This run uses the IHP SG13G2 PDK with a modified .lib file. The gates' delay, capacitance and power values were changed, so the results differ from those of the original IHP SG13G2. The other PDK files (.lef, .gds, wire RC) are unchanged.

$ cat src/rtl/pc_imem.sv
// pc_imem: instruction-fetch front end (PC register + read-only IMEM).
// Ports: clk, reset (sync, active-low), next_pc in; current_pc,
//        instruction and decoded fields (opcode..immediate) out.

module pc_imem_pc #(
   parameter int unsigned          WIDTH    = 32,
   parameter logic [WIDTH-1:0]     RESET_PC = '0
) (
   input  logic             clk,
   input  logic             reset,
   input  logic [WIDTH-1:0] next_pc,
   output logic [WIDTH-1:0] current_pc
);

   logic [WIDTH-1:0] pc_q;
   logic [WIDTH-1:0] pc_d;

   // Loaded verbatim; the increment lives outside this block.
   assign pc_d = next_pc;

   always_ff @(posedge clk) begin
      if (!reset) pc_q <= RESET_PC;
      else        pc_q <= pc_d;
   end

   assign current_pc = pc_q;

endmodule

module pc_imem_rom #(
   parameter int unsigned WIDTH     = 32,
   parameter int unsigned DEPTH     = 64,
   parameter bit          WORD_ADDR = 1'b1
) (
   input  logic [WIDTH-1:0] addr,
   output logic [WIDTH-1:0] instruction
);

   logic [31:0] idx;
   logic [31:0] word;

   assign idx = WORD_ADDR ? 32'(addr) : 32'(addr >> 2);

   // Out-of-range indices read as nop rather than wrapping.
   always_comb begin
      word = 32'h0000_0000;
      if (idx < DEPTH) begin
         unique case (idx)
            32'd0:   word = 32'h2001_0005;
            32'd1:   word = 32'h2002_000A;
            32'd2:   word = 32'h0022_1820;
            32'd3:   word = 32'h0041_2022;
            32'd4:   word = 32'h0022_2824;
            32'd5:   word = 32'h0022_3025;
            32'd6:   word = 32'h0022_382A;
            32'd7:   word = 32'hAC03_0000;
            32'd8:   word = 32'h8C08_0000;
            32'd9:   word = 32'h1022_0002;
            32'd10:  word = 32'h0800_0000;
            default: word = 32'h0000_0000;
         endcase
      end
   end

   assign instruction = WIDTH'(word);

endmodule

module pc_imem #(
   parameter int unsigned      WIDTH     = 32,
   parameter int unsigned      DEPTH     = 64,
   parameter bit               WORD_ADDR = 1'b1,
   parameter logic [WIDTH-1:0] RESET_PC  = 32'h0000_0000
) (
   input  logic             clk,
   input  logic             reset,
   input  logic [WIDTH-1:0] next_pc,
   output logic [WIDTH-1:0] current_pc,
   output logic [WIDTH-1:0] instruction,
   output logic [5:0]       opcode,
   output logic [4:0]       rs,
   output logic [4:0]       rt,
   output logic [4:0]       rd,
   output logic [4:0]       shamt,
   output logic [5:0]       funct,
   output logic [15:0]      immediate
);

   pc_imem_pc #(
      .WIDTH    (WIDTH),
      .RESET_PC (RESET_PC)
   ) u_pc (
      .clk        (clk),
      .reset      (reset),
      .next_pc    (next_pc),
      .current_pc (current_pc)
   );

   pc_imem_rom #(
      .WIDTH     (WIDTH),
      .DEPTH     (DEPTH),
      .WORD_ADDR (WORD_ADDR)
   ) u_rom (
      .addr        (current_pc),
      .instruction (instruction)
   );

   // Plain slices; meaningful or not depending on format.
   assign opcode    = instruction[31:26];
   assign rs        = instruction[25:21];
   assign rt        = instruction[20:16];
   assign rd        = instruction[15:11];
   assign shamt     = instruction[10:6];
   assign funct     = instruction[5:0];
   assign immediate = instruction[15:0];

endmodule

$ cat config.mk
export PLATFORM = ihp-sg13g2
export DESIGN_NAME = pc_imem
export DESIGN_NICKNAME = d
export VERILOG_FILES = /design/src/rtl/pc_imem.sv
export SDC_FILE = /design/constraint.sdc
export NUM_CORES = 1
export LEC_CHECK = 0
export BUFFER_PORTS_ARGS = -buffer_cell sg13g2_buf_2
export CORE_MARGIN = 20
export CORE_UTILIZATION = 49
export CTS_CLUSTER_DIAMETER = 50
export CTS_CLUSTER_SIZE = 7
export DETAILED_ROUTE_END_ITERATION = 12
export GPL_ROUTABILITY_DRIVEN = 0
export GPL_TIMING_DRIVEN = 1
export LIB_FILES = /design/modified/sg13g2_stdcell_typ_1p20V_25C.lib
export MAX_ROUTING_LAYER = Metal4
export PLACE_DENSITY = 0.93
export SYNTH_ARGS = -nofsm -noshare
export SYNTH_HDL_FRONTEND = slang
export SYNTH_SLANG_ARGS = --single-unit
$ cat constraint.sdc
create_clock -name clk -period 4.25 [get_ports clk]
set_clock_uncertainty 0.05 [all_clocks]
set_input_delay 0.425 -clock clk [delete_from_list [all_inputs] [get_ports clk]]
set_output_delay 0.425 -clock clk [all_outputs]
set_load 0.1 [all_outputs]
$ cat ihp-sg13g2_excerpts/config.mk
# Excerpt of ihp-sg13g2/config.mk
# The design's config.mk overrides what is set with ?=.
export DONT_USE_CELLS += \
sg13g2_lgcp_1 \
sg13g2_sighold \
sg13g2_slgcp_1 \
sg13g2_dfrbp_2
export CORE_MARGIN ?= 17.5
export PLACE_DENSITY ?= 0.65
export MIN_ROUTING_LAYER    ?= Metal2
export MAX_ROUTING_LAYER    ?= Metal5
$ cat ihp-sg13g2_excerpts/tech.lef
# Excerpt of ihp-sg13g2/lef/sg13g2_tech.lef
LAYER Metal1
  TYPE ROUTING ;
  DIRECTION HORIZONTAL ;
  PITCH 0.42 ;
  WIDTH 0.16 ;
END Metal1
LAYER Metal2
  TYPE ROUTING ;
  DIRECTION VERTICAL ;
  PITCH 0.48 ;
  WIDTH 0.20 ;
END Metal2
LAYER Metal3
  TYPE ROUTING ;
  DIRECTION HORIZONTAL ;
  PITCH 0.42 ;
  WIDTH 0.20 ;
END Metal3
LAYER Metal4
  TYPE ROUTING ;
  DIRECTION VERTICAL ;
  PITCH 0.48 ;
  WIDTH 0.20 ;
END Metal4
LAYER Metal5
  TYPE ROUTING ;
  DIRECTION HORIZONTAL ;
  PITCH 0.42 ;
  WIDTH 0.20 ;
END Metal5
# Excerpt of ihp-sg13g2/lef/sg13g2_stdcell.lef
SITE CoreSite
  CLASS CORE ;
  SIZE 0.48 BY 3.78 ;
END CoreSite
$ cat ihp-sg13g2_excerpts/setRC.tcl
# Excerpt of ihp-sg13g2/setRC.tcl
# kohm/um and pF/um, for estimates until the routed wires are extracted.
set_layer_rc -layer Metal2 -resistance 2.53519E-03 -capacitance 1.69121E-04
set_layer_rc -layer Metal3 -resistance 1.54329E-03 -capacitance 1.82832E-04
set_layer_rc -layer Metal4 -resistance 6.31424E-04 -capacitance 1.66454E-04
set_layer_rc -layer Metal5 -resistance 6.84051E-04 -capacitance 8.57431E-05
set_wire_rc -signal -resistance 2.07259E-03 -capacitance 1.73072E-04
set_wire_rc -clock -resistance 2.48603E-03 -capacitance 1.44812E-04
$ cat ihp-sg13g2_excerpts/modified/cells.lib
/* Modified .lib (not the original IHP SG13G2 values) */
/* An excerpt, not the whole library; the values are the modified ones that the flow read. It holds,
   for a selection of cell families, the type with the most total area after synthesis of run 1.
   Some cells of the worst setup path after synthesis of run 1 are included. Delay tables are given
   for some arcs of that path, cut to the rows and columns near its slews and loads. Further tables
   are examples, with their first few index points only. Other cells, attributes and tables are
   omitted. */
/* /design/modified/sg13g2_stdcell_typ_1p20V_25C.lib (modified) */
library (sg13g2_stdcell_typ_1p20V_25C) {
  delay_model : table_lookup;
  capacitive_load_unit (1,pf);
  leakage_power_unit : "1pW";
  time_unit : "1ns";
  voltage_unit : "1V";
  input_threshold_pct_fall : 50;
  input_threshold_pct_rise : 50;
  nom_voltage : 1.2;
  output_threshold_pct_fall : 50;
  output_threshold_pct_rise : 50;
  slew_lower_threshold_pct_fall : 20;
  slew_lower_threshold_pct_rise : 20;
  slew_upper_threshold_pct_fall : 80;
  slew_upper_threshold_pct_rise : 80;
  power_lut_template (POWER_7x7ds1) {
    variable_1 : input_transition_time;
    variable_2 : total_output_net_capacitance;
  }
  lu_table_template (TIMING_DELAY_7x7ds1) {
    variable_1 : input_net_transition;
    variable_2 : total_output_net_capacitance;
  }
  power_lut_template (passive_POWER_7x1ds1) {
    variable_1 : input_transition_time;
  }
  cell (sg13g2_a21oi_1) {
    area : 9.072;
    cell_leakage_power : 129.359;
    pin (Y) {
      direction : "output";
      function : "!((A1*A2)+B1)";
      timing () {
        related_pin : "A1";
        timing_sense : negative_unate;
        timing_type : combinational;
        cell_rise (TIMING_DELAY_7x7ds1) {
          index_1 ("0.0186, 0.0966, 0.174");
          index_2 ("0.001, 0.0234, 0.039");
          values ( \
            "0.0572304, 0.218018, 0.327858", \
            "0.0886303, 0.257618, 0.367975", \
            "0.105819, 0.290911, 0.402673" \
          );
        }
      }
    }
    pin (A1) {
      direction : "input";
      capacitance : 0.00295364;
    }
    pin (A2) {
      direction : "input";
      capacitance : 0.0029885;
    }
    pin (B1) {
      direction : "input";
      capacitance : 0.00282072;
    }
  }
  cell (sg13g2_and2_1) {
    area : 9.072;
    cell_leakage_power : 214.672;
    pin (X) {
      direction : "output";
      function : "(A*B)";
      internal_power () {
        related_pin : "B";
        rise_power (POWER_7x7ds1) {
          index_1 ("0.0186, 0.0966");
          index_2 ("0.001, 0.0234");
          values ( \
            "0.00731058, 0.00768711", \
            "0.00707993, 0.00741699" \
          );
        }
      }
    }
    pin (A) {
      direction : "input";
      capacitance : 0.0020849;
    }
    pin (B) {
      direction : "input";
      capacitance : 0.00207962;
    }
  }
  cell (sg13g2_and4_1) {
    area : 14.5152;
    pin (X) {
      direction : "output";
      function : "(A*B*C*D)";
      timing () {
        related_pin : "B";
        timing_sense : positive_unate;
        timing_type : combinational;
        cell_rise (TIMING_DELAY_7x7ds1) {
          index_1 ("0.0186, 0.0966, 0.174");
          index_2 ("0.039, 0.0648, 0.108");
          values ( \
            "0.39899, 0.512313, 0.699769", \
            "0.446133, 0.559385, 0.746549", \
            "0.485383, 0.598881, 0.786249" \
          );
        }
      }
    }
    pin (A) {
      direction : "input";
      capacitance : 0.00194321;
    }
    pin (B) {
      direction : "input";
      capacitance : 0.00204655;
    }
    pin (C) {
      direction : "input";
      capacitance : 0.00204278;
    }
    pin (D) {
      direction : "input";
      capacitance : 0.0020493;
    }
  }
  cell (sg13g2_buf_1) {
    area : 7.2576;
    cell_leakage_power : 159.96;
    pin (X) {
      direction : "output";
      function : "A";
      internal_power () {
        related_pin : "A";
        rise_power (POWER_7x7ds1) {
          index_1 ("0.0186, 0.0966, 0.174");
          index_2 ("0.001, 0.0234, 0.039");
          values ( \
            "0.0049144, 0.005267, 0.00525795", \
            "0.00468102, 0.00497003, 0.00503608", \
            "0.00471369, 0.00492571, 0.00493312" \
          );
        }
      }
    }
    pin (A) {
      direction : "input";
      capacitance : 0.00201442;
    }
  }
  cell (sg13g2_buf_16) {
    area : 45.36;
    pin (X) {
      direction : "output";
      function : "A";
      timing () {
        related_pin : "A";
        timing_sense : positive_unate;
        timing_type : combinational;
        cell_rise (TIMING_DELAY_7x7ds1) {
          index_1 ("0.0186, 0.0966");
          index_2 ("0.001, 0.3744");
          values ( \
            "0.0733202, 0.170224", \
            "0.122629, 0.221097" \
          );
        }
      }
    }
    pin (A) {
      direction : "input";
      capacitance : 0.0151744;
    }
  }
  cell (sg13g2_buf_8) {
    area : 23.5872;
    pin (X) {
      direction : "output";
      function : "A";
      timing () {
        related_pin : "A";
        timing_sense : positive_unate;
        timing_type : combinational;
        cell_rise (TIMING_DELAY_7x7ds1) {
          index_1 ("0.0186, 0.0966, 0.174");
          index_2 ("0.001, 0.1872");
          values ( \
            "0.0731902, 0.168611", \
            "0.122719, 0.21968", \
            "0.154942, 0.254475" \
          );
        }
      }
    }
    pin (A) {
      direction : "input";
      capacitance : 0.00762354;
    }
  }
  cell (sg13g2_dfrbpq_1) {
    area : 48.9888;
    cell_leakage_power : 862.772;
    pin (Q) {
      direction : "output";
      function : "IQ";
      timing () {
        related_pin : "CLK";
        timing_sense : non_unate;
        timing_type : rising_edge;
        cell_fall (TIMING_DELAY_7x7ds1) {
          index_1 ("0.0186, 0.0966");
          index_2 ("0.039, 0.0648, 0.108");
          values ( \
            "0.260792, 0.321919, 0.424205", \
            "0.301315, 0.36241, 0.464534" \
          );
        }
      }
    }
    pin (CLK) {
      direction : "input";
      capacitance : 0.00216035;
      internal_power () {
        rise_power (passive_POWER_7x1ds1) {
          index_1 ("0.0186, 0.0966, 0.174");
          values ( \
            "0.00773276, 0.00746235, 0.00748083" \
          );
        }
      }
    }
    pin (D) {
      direction : "input";
      capacitance : 0.0011073;
    }
    pin (RESET_B) {
      direction : "input";
      capacitance : 0.00396759;
    }
    ff (IQ,IQN) {
      clear : "RESET_B'";
      clocked_on : "CLK";
      next_state : "D";
    }
  }
  cell (sg13g2_inv_1) {
    area : 5.4432;
    cell_leakage_power : 49.7725;
    pin (Y) {
      direction : "output";
      function : "!(A)";
      timing () {
        related_pin : "A";
        timing_sense : negative_unate;
        timing_type : combinational;
        cell_rise (TIMING_DELAY_7x7ds1) {
          index_1 ("0.0186, 0.0966");
          index_2 ("0.001, 0.0234, 0.039");
          values ( \
            "0.0345487, 0.142627, 0.21527", \
            "0.0669201, 0.213997, 0.289535" \
          );
        }
      }
    }
    pin (A) {
      direction : "input";
      capacitance : 0.0025807;
    }
  }
  cell (sg13g2_nand2_1) {
    area : 7.2576;
    cell_leakage_power : 88.5577;
    pin (Y) {
      direction : "output";
      function : "!(A*B)";
      timing () {
        related_pin : "A";
        timing_sense : negative_unate;
        timing_type : combinational;
        cell_rise (TIMING_DELAY_7x7ds1) {
          index_1 ("0.0186, 0.0966");
          index_2 ("0.001, 0.0234");
          values ( \
            "0.0427098, 0.163297", \
            "0.0821665, 0.243484" \
          );
        }
      }
    }
    pin (A) {
      direction : "input";
      capacitance : 0.00294365;
    }
    pin (B) {
      direction : "input";
      capacitance : 0.00303768;
    }
  }
  cell (sg13g2_nor4_2) {
    area : 21.7728;
    cell_leakage_power : 173.595;
    pin (Y) {
      direction : "output";
      function : "!(A+B+C+D)";
      timing () {
        related_pin : "A";
        timing_sense : negative_unate;
        timing_type : combinational;
        cell_rise (TIMING_DELAY_7x7ds1) {
          index_1 ("0.3294, 0.6408");
          index_2 ("0.001, 0.0468");
          values ( \
            "0.233996, 0.619745", \
            "0.268974, 0.696456" \
          );
        }
      }
    }
    pin (A) {
      direction : "input";
      capacitance : 0.00501023;
    }
    pin (B) {
      direction : "input";
      capacitance : 0.00497393;
    }
    pin (C) {
      direction : "input";
      capacitance : 0.00493469;
    }
    pin (D) {
      direction : "input";
      capacitance : 0.00481455;
    }
  }
  cell (sg13g2_o21ai_1) {
    area : 9.072;
    cell_leakage_power : 150.702;
    pin (Y) {
      direction : "output";
      function : "!((A1+A2)*B1)";
      timing () {
        related_pin : "A1";
        timing_sense : negative_unate;
        timing_type : combinational;
        cell_rise (TIMING_DELAY_7x7ds1) {
          index_1 ("0.0186, 0.0966");
          index_2 ("0.001, 0.0234, 0.039");
          values ( \
            "0.0835519, 0.279534, 0.41373", \
            "0.119185, 0.32004, 0.45459" \
          );
        }
      }
    }
    pin (A1) {
      direction : "input";
      capacitance : 0.00266352;
    }
    pin (A2) {
      direction : "input";
      capacitance : 0.00263907;
    }
    pin (B1) {
      direction : "input";
      capacitance : 0.00253561;
    }
  }
  cell (sg13g2_tiehi) {
    area : 7.2576;
    cell_leakage_power : 50.5175;
    pin (L_HI) {
      direction : "output";
      function : "1";
    }
  }
  cell (sg13g2_xnor2_1) {
    area : 14.5152;
    cell_leakage_power : 292.15;
    pin (Y) {
      direction : "output";
      function : "!(A^B)";
      timing () {
        related_pin : "A";
        timing_sense : non_unate;
        timing_type : combinational;
        cell_rise (TIMING_DELAY_7x7ds1) {
          index_1 ("0.0186, 0.0966, 0.174");
          index_2 ("0.001, 0.0234");
          values ( \
            "0.0886656, 0.303856", \
            "0.133559, 0.35629", \
            "0.161447, 0.401578" \
          );
        }
      }
    }
    pin (A) {
      direction : "input";
      capacitance : 0.00517205;
    }
    pin (B) {
      direction : "input";
      capacitance : 0.00468125;
    }
  }
}
(results with the modified .lib)
; ---- Yosys cells after proc, flatten, opt, wreduce, memory -nomap -nowiden
; Memory sizes are Yosys's and may differ from the RTL's. A register that Yosys moved wholly into a read port is not among the register bits.
; Index checks and enable logic that the tools add are counted.
[totals]
in_bits = 34
memories = 1
ff_bits = 32
out_inout_bits = 112
romBits = 288
wordCells = 7
[op_classes]
reduce_logical = 1
muxes = 3
order_cmp = 1
[memory_table]
columns = name, depth, word_bits, read_ports, rd_ports_with_merged_regs, write_ports, line_no
row1 = (name not given), 16, 18, 1, 1, 0, 48  ; unique case (idx)
[ops]
columns = op, count
row1 = $mux 32, 2
row2 = $lt 32x7->1 const B, 1
row3 = $logic_not 28->1, 1
row4 = $mux 4, 1

; ---- Longest topological paths before layout
; Gate-level depths: netlist of run 1.
[depth]
depth_word = 3
ltp_mapped = 6

; ---- Cells and area by module
; From an unflattened synthesis of run 1, not the netlist that was laid out.
[hier_totals]
cells_unflattened = 192
area_unflattened_um2 = 3079.0
[modules_own_cells]
columns = module, n_inst, area_per_inst_um2, cells_each
row1 = pc_imem_pc, 1, 1936.0, 68
row2 = pc_imem_rom, 1, 794.6, 76
row3 = pc_imem, 1, 348.4, 48

; ---- Least setup slack after synthesis of run 1
; Ideal clock, no wire load.
[synth_path]
path_type = register to output
start = reg u_pc.pc_q[9], in the netlist u_pc.current_pc[9]
end = out instruction[31]
arrival_ps = 2517
slack_ps = 1258
path_stages_with_launch = 7
t_required_ps = 3775
path_cell_list = dfrbpq_1 -> nor4_2 -> and4_1 -> buf_8 -> buf_16 -> and4_1 -> buf_1
[synth_via]
elab_chain_cells = 3
elab_cells_between_ends = 4
classes_between = order compare (1) / mux (2) / reduce/logical (1)
[synth_lines]
columns = element, line_no
row1 = "start, declared", 15  ; logic [WIDTH-1:0] pc_q;
row2 = "start signal, assigned", 23  ; else pc_q <= pc_d;
row3 = branches (longest 2 deep; another with $lt 32x7->1), n/a
row4 = $mux 32 *, 47  ; if (idx < DEPTH) begin
row5 = "end, declared", 79  ; output logic [WIDTH-1:0] instruction,
; Every way passes the cells marked *.

; ---- Worst setup path after layout of run 1
[layout_path]
start = reg u_pc.pc_q[29], in the netlist u_pc.current_pc[29]
end = out instruction[31]
; Same word-level chain as after synthesis.

; ---- The excerpt's cells in the synthesized netlist of run 1
[synth_cell_usage]
columns = cell, count, total_area_um2
row1 = dfrbpq_1, 49, 2400.5
row2 = buf_1, 70, 508.0
row3 = and2_1, 33, 299.4
row4 = and4_1, 18, 261.3
row5 = nor4_2, 5, 108.9
row6 = a21oi_1, 6, 54.4
row7 = buf_16, 1, 45.4
row8 = nand2_1, 6, 43.5
row9 = inv_1, 5, 27.2
row10 = o21ai_1, 3, 27.2
row11 = buf_8, 1, 23.6
row12 = xnor2_1, 1, 14.5
row13 = tiehi, 1, 7.3
row14 = other types (14), 35, 335.6
row15 = total, 234, 4156.7

; ---- Cell delays on the worst setup path before layout of run 1
; Ideal clock, no wire load.
[synth_path_start]
path_type = register to output
launch_clock_arrival_ns = 0.0000
[synth_path_arcs]
columns = cell, arc, edge_in_out, input_transition_ns, fanout, output_load_pF, cell_delay_ns
row1 = dfrbpq_1, CLK->Q, rise->fall, 0.0000, 2, 0.1051, 0.4076
row2 = nor4_2, A->Y, fall->rise, 0.3450, 1, 0.0021, 0.2450
row3 = and4_1, D->X, rise->rise, 0.1634, 1, 0.0078, 0.3287
row4 = buf_8, A->X, rise->rise, 0.0926, 8, 0.0300, 0.1352
row5 = buf_16, A->X, rise->rise, 0.0414, 10, 0.0208, 0.0929
row6 = and4_1, B->X, rise->rise, 0.0266, 4, 0.1061, 0.6964
row7 = buf_1, A->X, rise->rise, 0.6896, 1, 0.1000, 0.6108
[synth_capture]
arrival_ns = 2.5166
t_required_ns = 3.7750
slack_ns = 1.2584

(results with the modified .lib)
==> results.yml, run 1 <==
yosys:
  synth_common_cells: "70 x buf_1, 49 x dfrbpq_1, 33 x and2_1"
  ys_top_cells_by_area: "dfrbpq_1 58%, buf_1 12%, and2_1 7.2%"
  synth_area_per_cell_um2: 17.8
  yosysMostFrequentCell: "buf_1"
  syn_area_um2: 4160
  synth_top_area_cell: "dfrbpq_1"
  ys_types: 27
  synth.top_cell.area_share_pct: 57.7
  synth-seq-cells: 49
  yosysWarningCount: 1
  postSynthCellCount: 234
  ys_dominant_reg_cell: "dfrbpq_1"
  ys_seq_area_share_pct: 57.7
global_routing:
  grt_overflow: 0
  grt.total_usage_pct: 11.2
  grt_max_degree: 9
  first_global_vias: 1825
  antenna_found_initial: 0
  grt_pass1_wl_um: 14700
power:
  pwr-share-comb_pct: 21.1
  power.switching_uw: 244
  powerDensity_nw_per_um2: 149
  seqPwrFrac_pct: 56.1
  switching_share_pct: 30.0
  p_int_uw: 567
  power.total_uw: 811
  power.leakage_uw: 0.209
  pwr-share-clk_pct: 22.8
  irDropWorstVdd_v: 0.000998
clock_tree:
  cts_inserted_buffers: 9
  cts_tree: "built"
  cts-root-buf: "buf_4"
  cts_resized: 0
  cts.sinks: 49
  clockBufferDepth: 2
  hold_buffers: 0
  postCtsSetupBuffers: 0
  path_clk_slew_ps: 60
  cts_max_level: 3
floorplan:
  num_rows: 23
  die_y_um: 132
  coreArea_um2: 7970
  die_area_um2: 17500
  io_pins: 146
  die_w_um: 132
  initial_core_util_pct: 52.2
  n_tap_cell: 0
sta:
  drv_fanout: 0
  setup_viol: 0
  setup_tns_ps: 0
  hold_viol: 0
  fin_ws_ps: 1580
  finalCritPeriodShare_pct: 62.9
  fin_crit_ps: 2670
  worst_pin_slew_ps: 302
  relSlewSlack_pct: 87.9
  fmax_ghz: 0.374
  finalMaxSlewViolations: 0
  rsz0062_at_grt: "no"
place:
  post-place-ws_ps: 1910
  dpl_cell_area_um2: 5230
  portBuffers: 109
  dp_hpwl_um: 8500
cells_and_area:
  n_antenna_cell: 0
  drive_above_1_share_pct: 34.7
  fin_area_um2: 5430
  final_nets: 409
  area_growth_pct: 30.5
detailed_routing:
  drc: 0
  vias_per_cell: 4.78
  wl_um: 10300
  metal4_length_um: 232
  ant_nets: 0
  wl_metal2_um: 6220
  drt_iter0_drc: 136
  first_pass_iters: 4
  wl_metal3_um: 3810
  via_count: 1816
  wl_per_cell_um: 27.0
setup_path:
  cp-end-kind: "output port"
  cp.arrival_ps: 2200
  required_ps: 3770
  crit_fanout: 8
  crit_type: "register to output port"
  start_kind: "register"
hold_path:
  holdCritPathClass: "primary input to register"
run:
  cap_viol_max_count: 0
outcome:
  status: "complete, no violations"
[cells in the final DEF, fill, tap and decap left out]
cell,netlist,routed
a221oi_1,1,1
dfrbpq_1,49,49
nand2_1,6,6
xnor2_1,1,1
nor2_1,6,6
nor2_2,1,1
nor3_1,4,4
a22oi_1,3,3
nand3_1,1,1
nor4_2,5,5
nor4_1,4,4
tielo,1,36
buf_2,3,116
and2_1,33,33
nand2b_1,1,1
o21ai_1,3,3
buf_4,1,9
a21oi_1,6,6
inv_1,5,5
and4_1,18,18
nor2b_1,6,6
buf_1,70,14
inv_2,1,1
and3_1,2,2
tiehi,1,49
[path summary, 6_finish.rpt]
| kind | startpoint | endpoint | slack [ps] | cells past startpoint |
|---|---|---|---|---|
| max | u_pc.current_pc[29] | instruction[31] | 1580 | 6 |
| min | next_pc[23] | u_pc.current_pc[23] | 270 | 2 |
[cell families (layout without fill, tap and decap cells)]
group | after synthesis | in the layout | share of synthesized area, %
flip-flops | 49 | 49 | 57.7
buffers and inverters | 82 | 145 | 15.7
AND/OR/NAND/NOR | 87 | 87 | 22.7
other | 2 | 85 | 0.349
XOR/XNOR | 1 | 1 | 0.349
AO/OA/AOI/OAI | 13 | 13 | 3.10
[layer usage]
metal	GRT usage, %	vias to the layer above	part of all wire (%)
Metal1	-	953	-
Metal2	23.4	822	61
Metal3	10.2	41	37
Metal4	0.323	0	2.3
Metal5	-	-	0
[through the flow]
step	utilization, %	cells	hold slack (ps)
6_report	68.1	380	266
5_1_grt	68.1	380	234
4_1_cts	68.1	380	257
3_5_place_dp	65.6	364	590
3_3_place_gp	65.6	364	588
2_1_floorplan	-	317	470
[power by group through the flow]
stage / Combinational (uW) / Clock (uW) / Sequential [uW]
final: 171 / 185 / 455
after global placement: 164 / 0 / 461
after global routing: 179 / 202 / 456
after CTS: 167 / 187 / 455
after detailed placement: 166 / 0 / 462
after floorplan: 92.4 / 0 / 513
[final cells by class]
type / count / area (um^2)
clock buffers: 16 / 194
repair buffers: 123 / 1090
inverters: 6 / 34.5
fillers: 375 / 2550
multi-input cells: 101 / 1090
flip-flops and latches: 49 / 2400
tie cells: 85 / 617
[critical path, cell delays in order (launching register included)]
cell and delay [ps]:
dfrbpq_1 210, nor4_2 210, and4_1 350, buf_1 210
buf_1 220, and4_1 350, buf_2 340
Power figures use the tool's default switching activity.
==> run 2, diff against run 1 <==
--- a/config.mk
+++ b/config.mk
@@ -7,7 +7,7 @@
 export LEC_CHECK = 0
 export BUFFER_PORTS_ARGS = -buffer_cell sg13g2_buf_2
 export CORE_MARGIN = 20
-export CORE_UTILIZATION = 49
+export CORE_UTILIZATION = 45
 export CTS_CLUSTER_DIAMETER = 50
 export CTS_CLUSTER_SIZE = 7
 export DETAILED_ROUTE_END_ITERATION = 12
@@ -15,7 +15,7 @@
 export GPL_TIMING_DRIVEN = 1
 export LIB_FILES = /design/modified/sg13g2_stdcell_typ_1p20V_25C.lib
 export MAX_ROUTING_LAYER = Metal4
-export PLACE_DENSITY = 0.93
+export PLACE_DENSITY = 0.87
 export SYNTH_ARGS = -nofsm -noshare
 export SYNTH_HDL_FRONTEND = slang
 export SYNTH_SLANG_ARGS = --single-unit
==> constraint.sdc (replaced) <==
create_clock -name clk -period 2.8 [get_ports clk]
set_clock_uncertainty 0.05 [all_clocks]
set_input_delay 0.28 -clock clk [delete_from_list [all_inputs] [get_ports clk]]
set_output_delay 0.28 -clock clk [all_outputs]
set_load 0.1 [all_outputs]
(results with the modified .lib)
==> run 2 against run 1 <==
First-iteration DRC count is 24% lower; global-route usage shrank 1.5 points; sequential power is 52% higher; largest cell class unchanged; highest routed layer unchanged.
==> results.yml, run 2 (synthesis gave the netlist of run 1 again) <==
outcome:
  status: "complete, no violations"
global_routing:
  grt_pass1_wl_um: 13600
  first_global_vias: 1822
  grt_overflow: 0
  grt.total_usage_pct: 9.73
  grt_max_degree: 9
  antenna_found_initial: 0
floorplan:
  die_y_um: 136
  coreArea_um2: 8670
  io_pins: 146
  die_area_um2: 18500
  die_w_um: 136
  num_rows: 24
  initial_core_util_pct: 48.0
  n_tap_cell: 0
setup_path:
  cp_common_cell: "and4_1"
  crit_fanout: 8
  cp-startpoint: "u_pc.current_pc[22]"
  start_kind: "register"
  cp.arrival_ps: 2050
  crit_chain: "nor4_2 > and4_1 > buf_1 > and4_1 > buf_2"
  crit_type: "register to output port"
  required_ps: 2470
  cp_slowest_cell: "and4_1"
  worst_path_largest_cell_delay_ps: 420
  cp-end-kind: "output port"
power:
  power.switching_uw: 362
  pwr-share-comb_pct: 21.0
  switching_share_pct: 29.6
  pwr-share-clk_pct: 22.5
  power.leakage_uw: 0.242
  powerDensity_nw_per_um2: 225
  p_int_uw: 861
  irDropWorstVdd_v: 0.00312
  seqPwrFrac_pct: 56.5
place:
  dp_cells: 365
  dp_hpwl_um: 8580
  portBuffers: 109
  dpl_cell_area_um2: 5240
sta:
  holdWs_ps: 141
  fmax_ghz: 0.420
  finalCritPeriodShare_pct: 85.1
  rsz0062_at_grt: "no"
  setup_viol: 0
  hold_viol: 0
  finalMaxSlewViolations: 0
  drv_fanout: 0
  worst_pin_slew_ps: 357
  relSlewSlack_pct: 85.8
  fin_crit_ps: 2380
cells_and_area:
  final_cell_mix: "116 x buf_2, 49 x dfrbpq_1, 49 x tiehi"
  multi_input_area_um2: 1090
  drive_above_1_share_pct: 34.6
  fin_area_um2: 5430
  area_growth_pct: 30.7
  mostFrequentLayoutCell: "buf_2"
  n_antenna_cell: 0
  fillers: 443
  register_area_um2: 2400
  final_nets: 410
  fin_cells: 381
hold_path:
  min_to: "u_pc.current_pc[29]"
  hold_depth: 2
  holdCritPathClass: "primary input to register"
  hp-start: "next_pc[29]"
detailed_routing:
  wl_metal2_um: 6050
  metal4_length_um: 183
  wl_metal3_um: 3630
  drt_iter0_drc: 103
  wl_um: 9860
  vias_per_cell: 4.71
  drc: 0
  first_pass_iters: 4
  wl_per_cell_um: 25.9
  via_count: 1795
  ant_nets: 0
clock_tree:
  hold_buffers: 0
  path_clk_slew_ps: 60
  cts.sinks: 49
  clockBufferDepth: 2
  cts-root-buf: "buf_4"
  postCtsSetupBuffers: 0
  cts_max_level: 3
  cts_tree: "built"
  cts_resized: 0
  cts_inserted_buffers: 9
run:
  cap_viol_max_count: 0
run 2: cell types whose count changed in the layout (fill, tap and decap cells not counted):
cell   previous run  this run
buf_1            14        15
run 2: per-layer routing:
metal   track usage [%]  part of all wire, %  up-vias
Metal1                -                    -      957
Metal2             20.5                   61      783
Metal3             8.97                   37       55
Metal4                0                  1.9        0
Metal5                -                    0        -
run 2: worst max path at each step:
stage / end / slack [ps] / cells after the start
5_1_grt: opcode[0] / 270 / 5
2_1_floorplan: instruction[31] / -50 / 6
6_report: instruction[11] / 420 / 5
3_5_place_dp: opcode[0] / 740 / 5
4_1_cts: instruction[11] / 400 / 5
3_3_place_gp: instruction[31] / 740 / 5
run 2: cell type report:
type / count / area share, %
sequential: 49 / 44.2
timing repair buffer: 124 / 20.2
multi-input combinational: 101 / 20.0
tie: 85 / 11.4
clock buffer: 16 / 3.57
inverter: 6 / 0.635
run 2: power by group through the flow:
| stage | registers, uW | logic, uW | clock network, uW |
|---|---|---|---|
| 2_1_floorplan | 778 | 140 | 0 |
| 3_5_place_dp | 701 | 253 | 0 |
| 6_report | 691 | 257 | 276 |
| 3_3_place_gp | 699 | 250 | 0 |
| 4_1_cts | 690 | 253 | 283 |
| 5_1_grt | 691 | 269 | 305 |
run 2: metrics by stage:
step / TNS (ps) / power (uW) / setup slack [ps] / util [%]
after floorplan: -140 / 918 / -46.6 / -
after global placement: 0 / 949 / 743 / 60.4
after detailed placement: 0 / 954 / 745 / 60.4
after CTS: 0 / 1230 / 400 / 62.7
after global routing: 0 / 1270 / 270 / 62.7
final: 0 / 1220 / 418 / 62.7
run 2: critical path, delay by kind of cell, from the launching register on:
| kind | cells | cell delay (ps) |
|---|---|---|
| buffers and inverters | 2 | 570 |
| flip-flops | 1 | 220 |
| AND/OR/NAND/NOR | 3 | 960 |
==> run 3, diff against run 2 <==
--- a/config.mk
+++ b/config.mk
@@ -6,6 +6,7 @@
 export NUM_CORES = 1
 export LEC_CHECK = 0
 export BUFFER_PORTS_ARGS = -buffer_cell sg13g2_buf_2
+export CORE_ASPECT_RATIO = 1.4
 export CORE_MARGIN = 20
 export CORE_UTILIZATION = 45
 export CTS_CLUSTER_DIAMETER = 50
(results with the modified .lib)
==> run 3 against run 2 <==
First-iteration DRC count shrank 21%; sequential share of layout area is the same; hold slack lost 8.3 ps; highest routed layer unchanged; cell count is the same.
==> results.yml, run 3 (synthesis gave the netlist of run 1 again) <==
clock_tree:
  path_clk_slew_ps: 60
  cts.sinks: 49
  cts_inserted_buffers: 9
  hold_buffers: 0
  cts-root-buf: "buf_4"
  cts_max_level: 3
  cts_tree: "built"
  clockBufferDepth: 2
  postCtsSetupBuffers: 0
  cts_resized: 0
cells_and_area:
  final_cell_mix: "116 x buf_2, 49 x dfrbpq_1, 49 x tiehi"
  area_growth_pct: 30.7
  register_area_um2: 2400
  multi_input_area_um2: 1090
  n_antenna_cell: 0
  final_nets: 410
  drive_above_1_share_pct: 34.6
  mostFrequentLayoutCell: "buf_2"
  fillers: 461
global_routing:
  grt_max_degree: 9
  grt_pass1_wl_um: 12400
  grt.total_usage_pct: 8.90
  first_global_vias: 1641
  antenna_found_initial: 0
  grt_overflow: 0
sta:
  finalMaxSlewViolations: 0
  finalCritPeriodShare_pct: 82.3
  fmax_ghz: 0.434
  relSlewSlack_pct: 88.0
  rsz0062_at_grt: "no"
  hold_viol: 0
  fin_ws_ps: 496
  setup_viol: 0
  worst_pin_slew_ps: 302
  drv_fanout: 0
  fin_crit_ps: 2300
  setup_tns_ps: 0
place:
  post-place-ws_ps: 794
  portBuffers: 109
  dp_hpwl_um: 7880
setup_path:
  crit_type: "register to output port"
  cp_slowest_cell: "and4_1"
  cp-startpoint: "u_pc.current_pc[13]"
  path_delay_family: "simple AND/OR/NAND/NOR gates"
  cp-end-kind: "output port"
  crit_fanout: 7
  cp.arrival_ps: 1970
  cp_common_cell: "and4_1"
  worst-path-buf-inv: 2
  crit_chain: "nor4_2 > and4_1 > buf_1 > and4_1 > buf_2"
  required_ps: 2470
  worst_path_largest_cell_delay_ps: 390
  start_kind: "register"
detailed_routing:
  drc: 0
  drt_iter0_drc: 81
  vias_per_cell: 4.56
  ant_nets: 0
  via_count: 1738
  wl_um: 9000
  wl_per_cell_um: 23.6
  first_pass_iters: 4
outcome:
  status: "complete, no violations"
power:
  power.switching_uw: 352
  pwr-share-clk_pct: 22.1
  power.leakage_uw: 0.254
  seqPwrFrac_pct: 56.9
  switching_share_pct: 29.0
  p_int_uw: 861
  pwr-share-comb_pct: 21.1
  irDropWorstVdd_v: 0.00165
  powerDensity_nw_per_um2: 223
floorplan:
  die_area_um2: 18600
  num_rows: 29
  initial_core_util_pct: 47.0
  die_w_um: 121
  coreArea_um2: 8840
  die_y_um: 154
  io_pins: 146
  n_tap_cell: 0
hold_path:
  holdCritPathClass: "primary input to register"
  hp-start: "next_pc[10]"
run:
  cap_viol_max_count: 0
==> run 3: per-stage QoR <==
stage | instances | cell area (um^2) | power, uW | util, % | hold WS, ps
after floorplan | 317 | 4780 | 918 | - | 325
after global placement | 365 | 5240 | 949 | 59.3 | 444
after detailed placement | 365 | 5240 | 953 | 59.3 | 447
after CTS | 381 | 5430 | 1220 | 61.5 | 121
after global routing | 381 | 5430 | 1260 | 61.5 | 91.0
final | 381 | 5430 | 1210 | 61.5 | 132
==> run 3: layout make-up <==
class / count / share of cell area, %
flip-flops and latches: 49 / 44.2
repair buffers: 124 / 20.2
multi-input cells: 101 / 20.0
tie cells: 85 / 11.4
clock buffers: 16 / 3.57
inverters: 6 / 0.635
==> run 3: path summary, 6_finish.rpt <==
path                   to  slack, ps  depth (start not counted)
min   u_pc.current_pc[10]        130                          2
max       instruction[31]        500                          5
==> run 3: layer usage <==
layer / up-vias / wire length (um) / GRT usage (%)
Metal1: 959 / - / -
Metal2: 738 / 5350 / 18.4
Metal3: 41 / 3510 / 8.42
Metal4: 0 / 138 / 0
Metal5: - / 0 / -
==> run 3: power groups by stage <==
stage               combinational, uW  sequential (uW)  clock [uW]
floorplan                         140              778           0
global placement                  250              699           0
detailed placement                252              700           0
CTS                               252              690         277
global route                      268              691         302
finish                            256              690         268
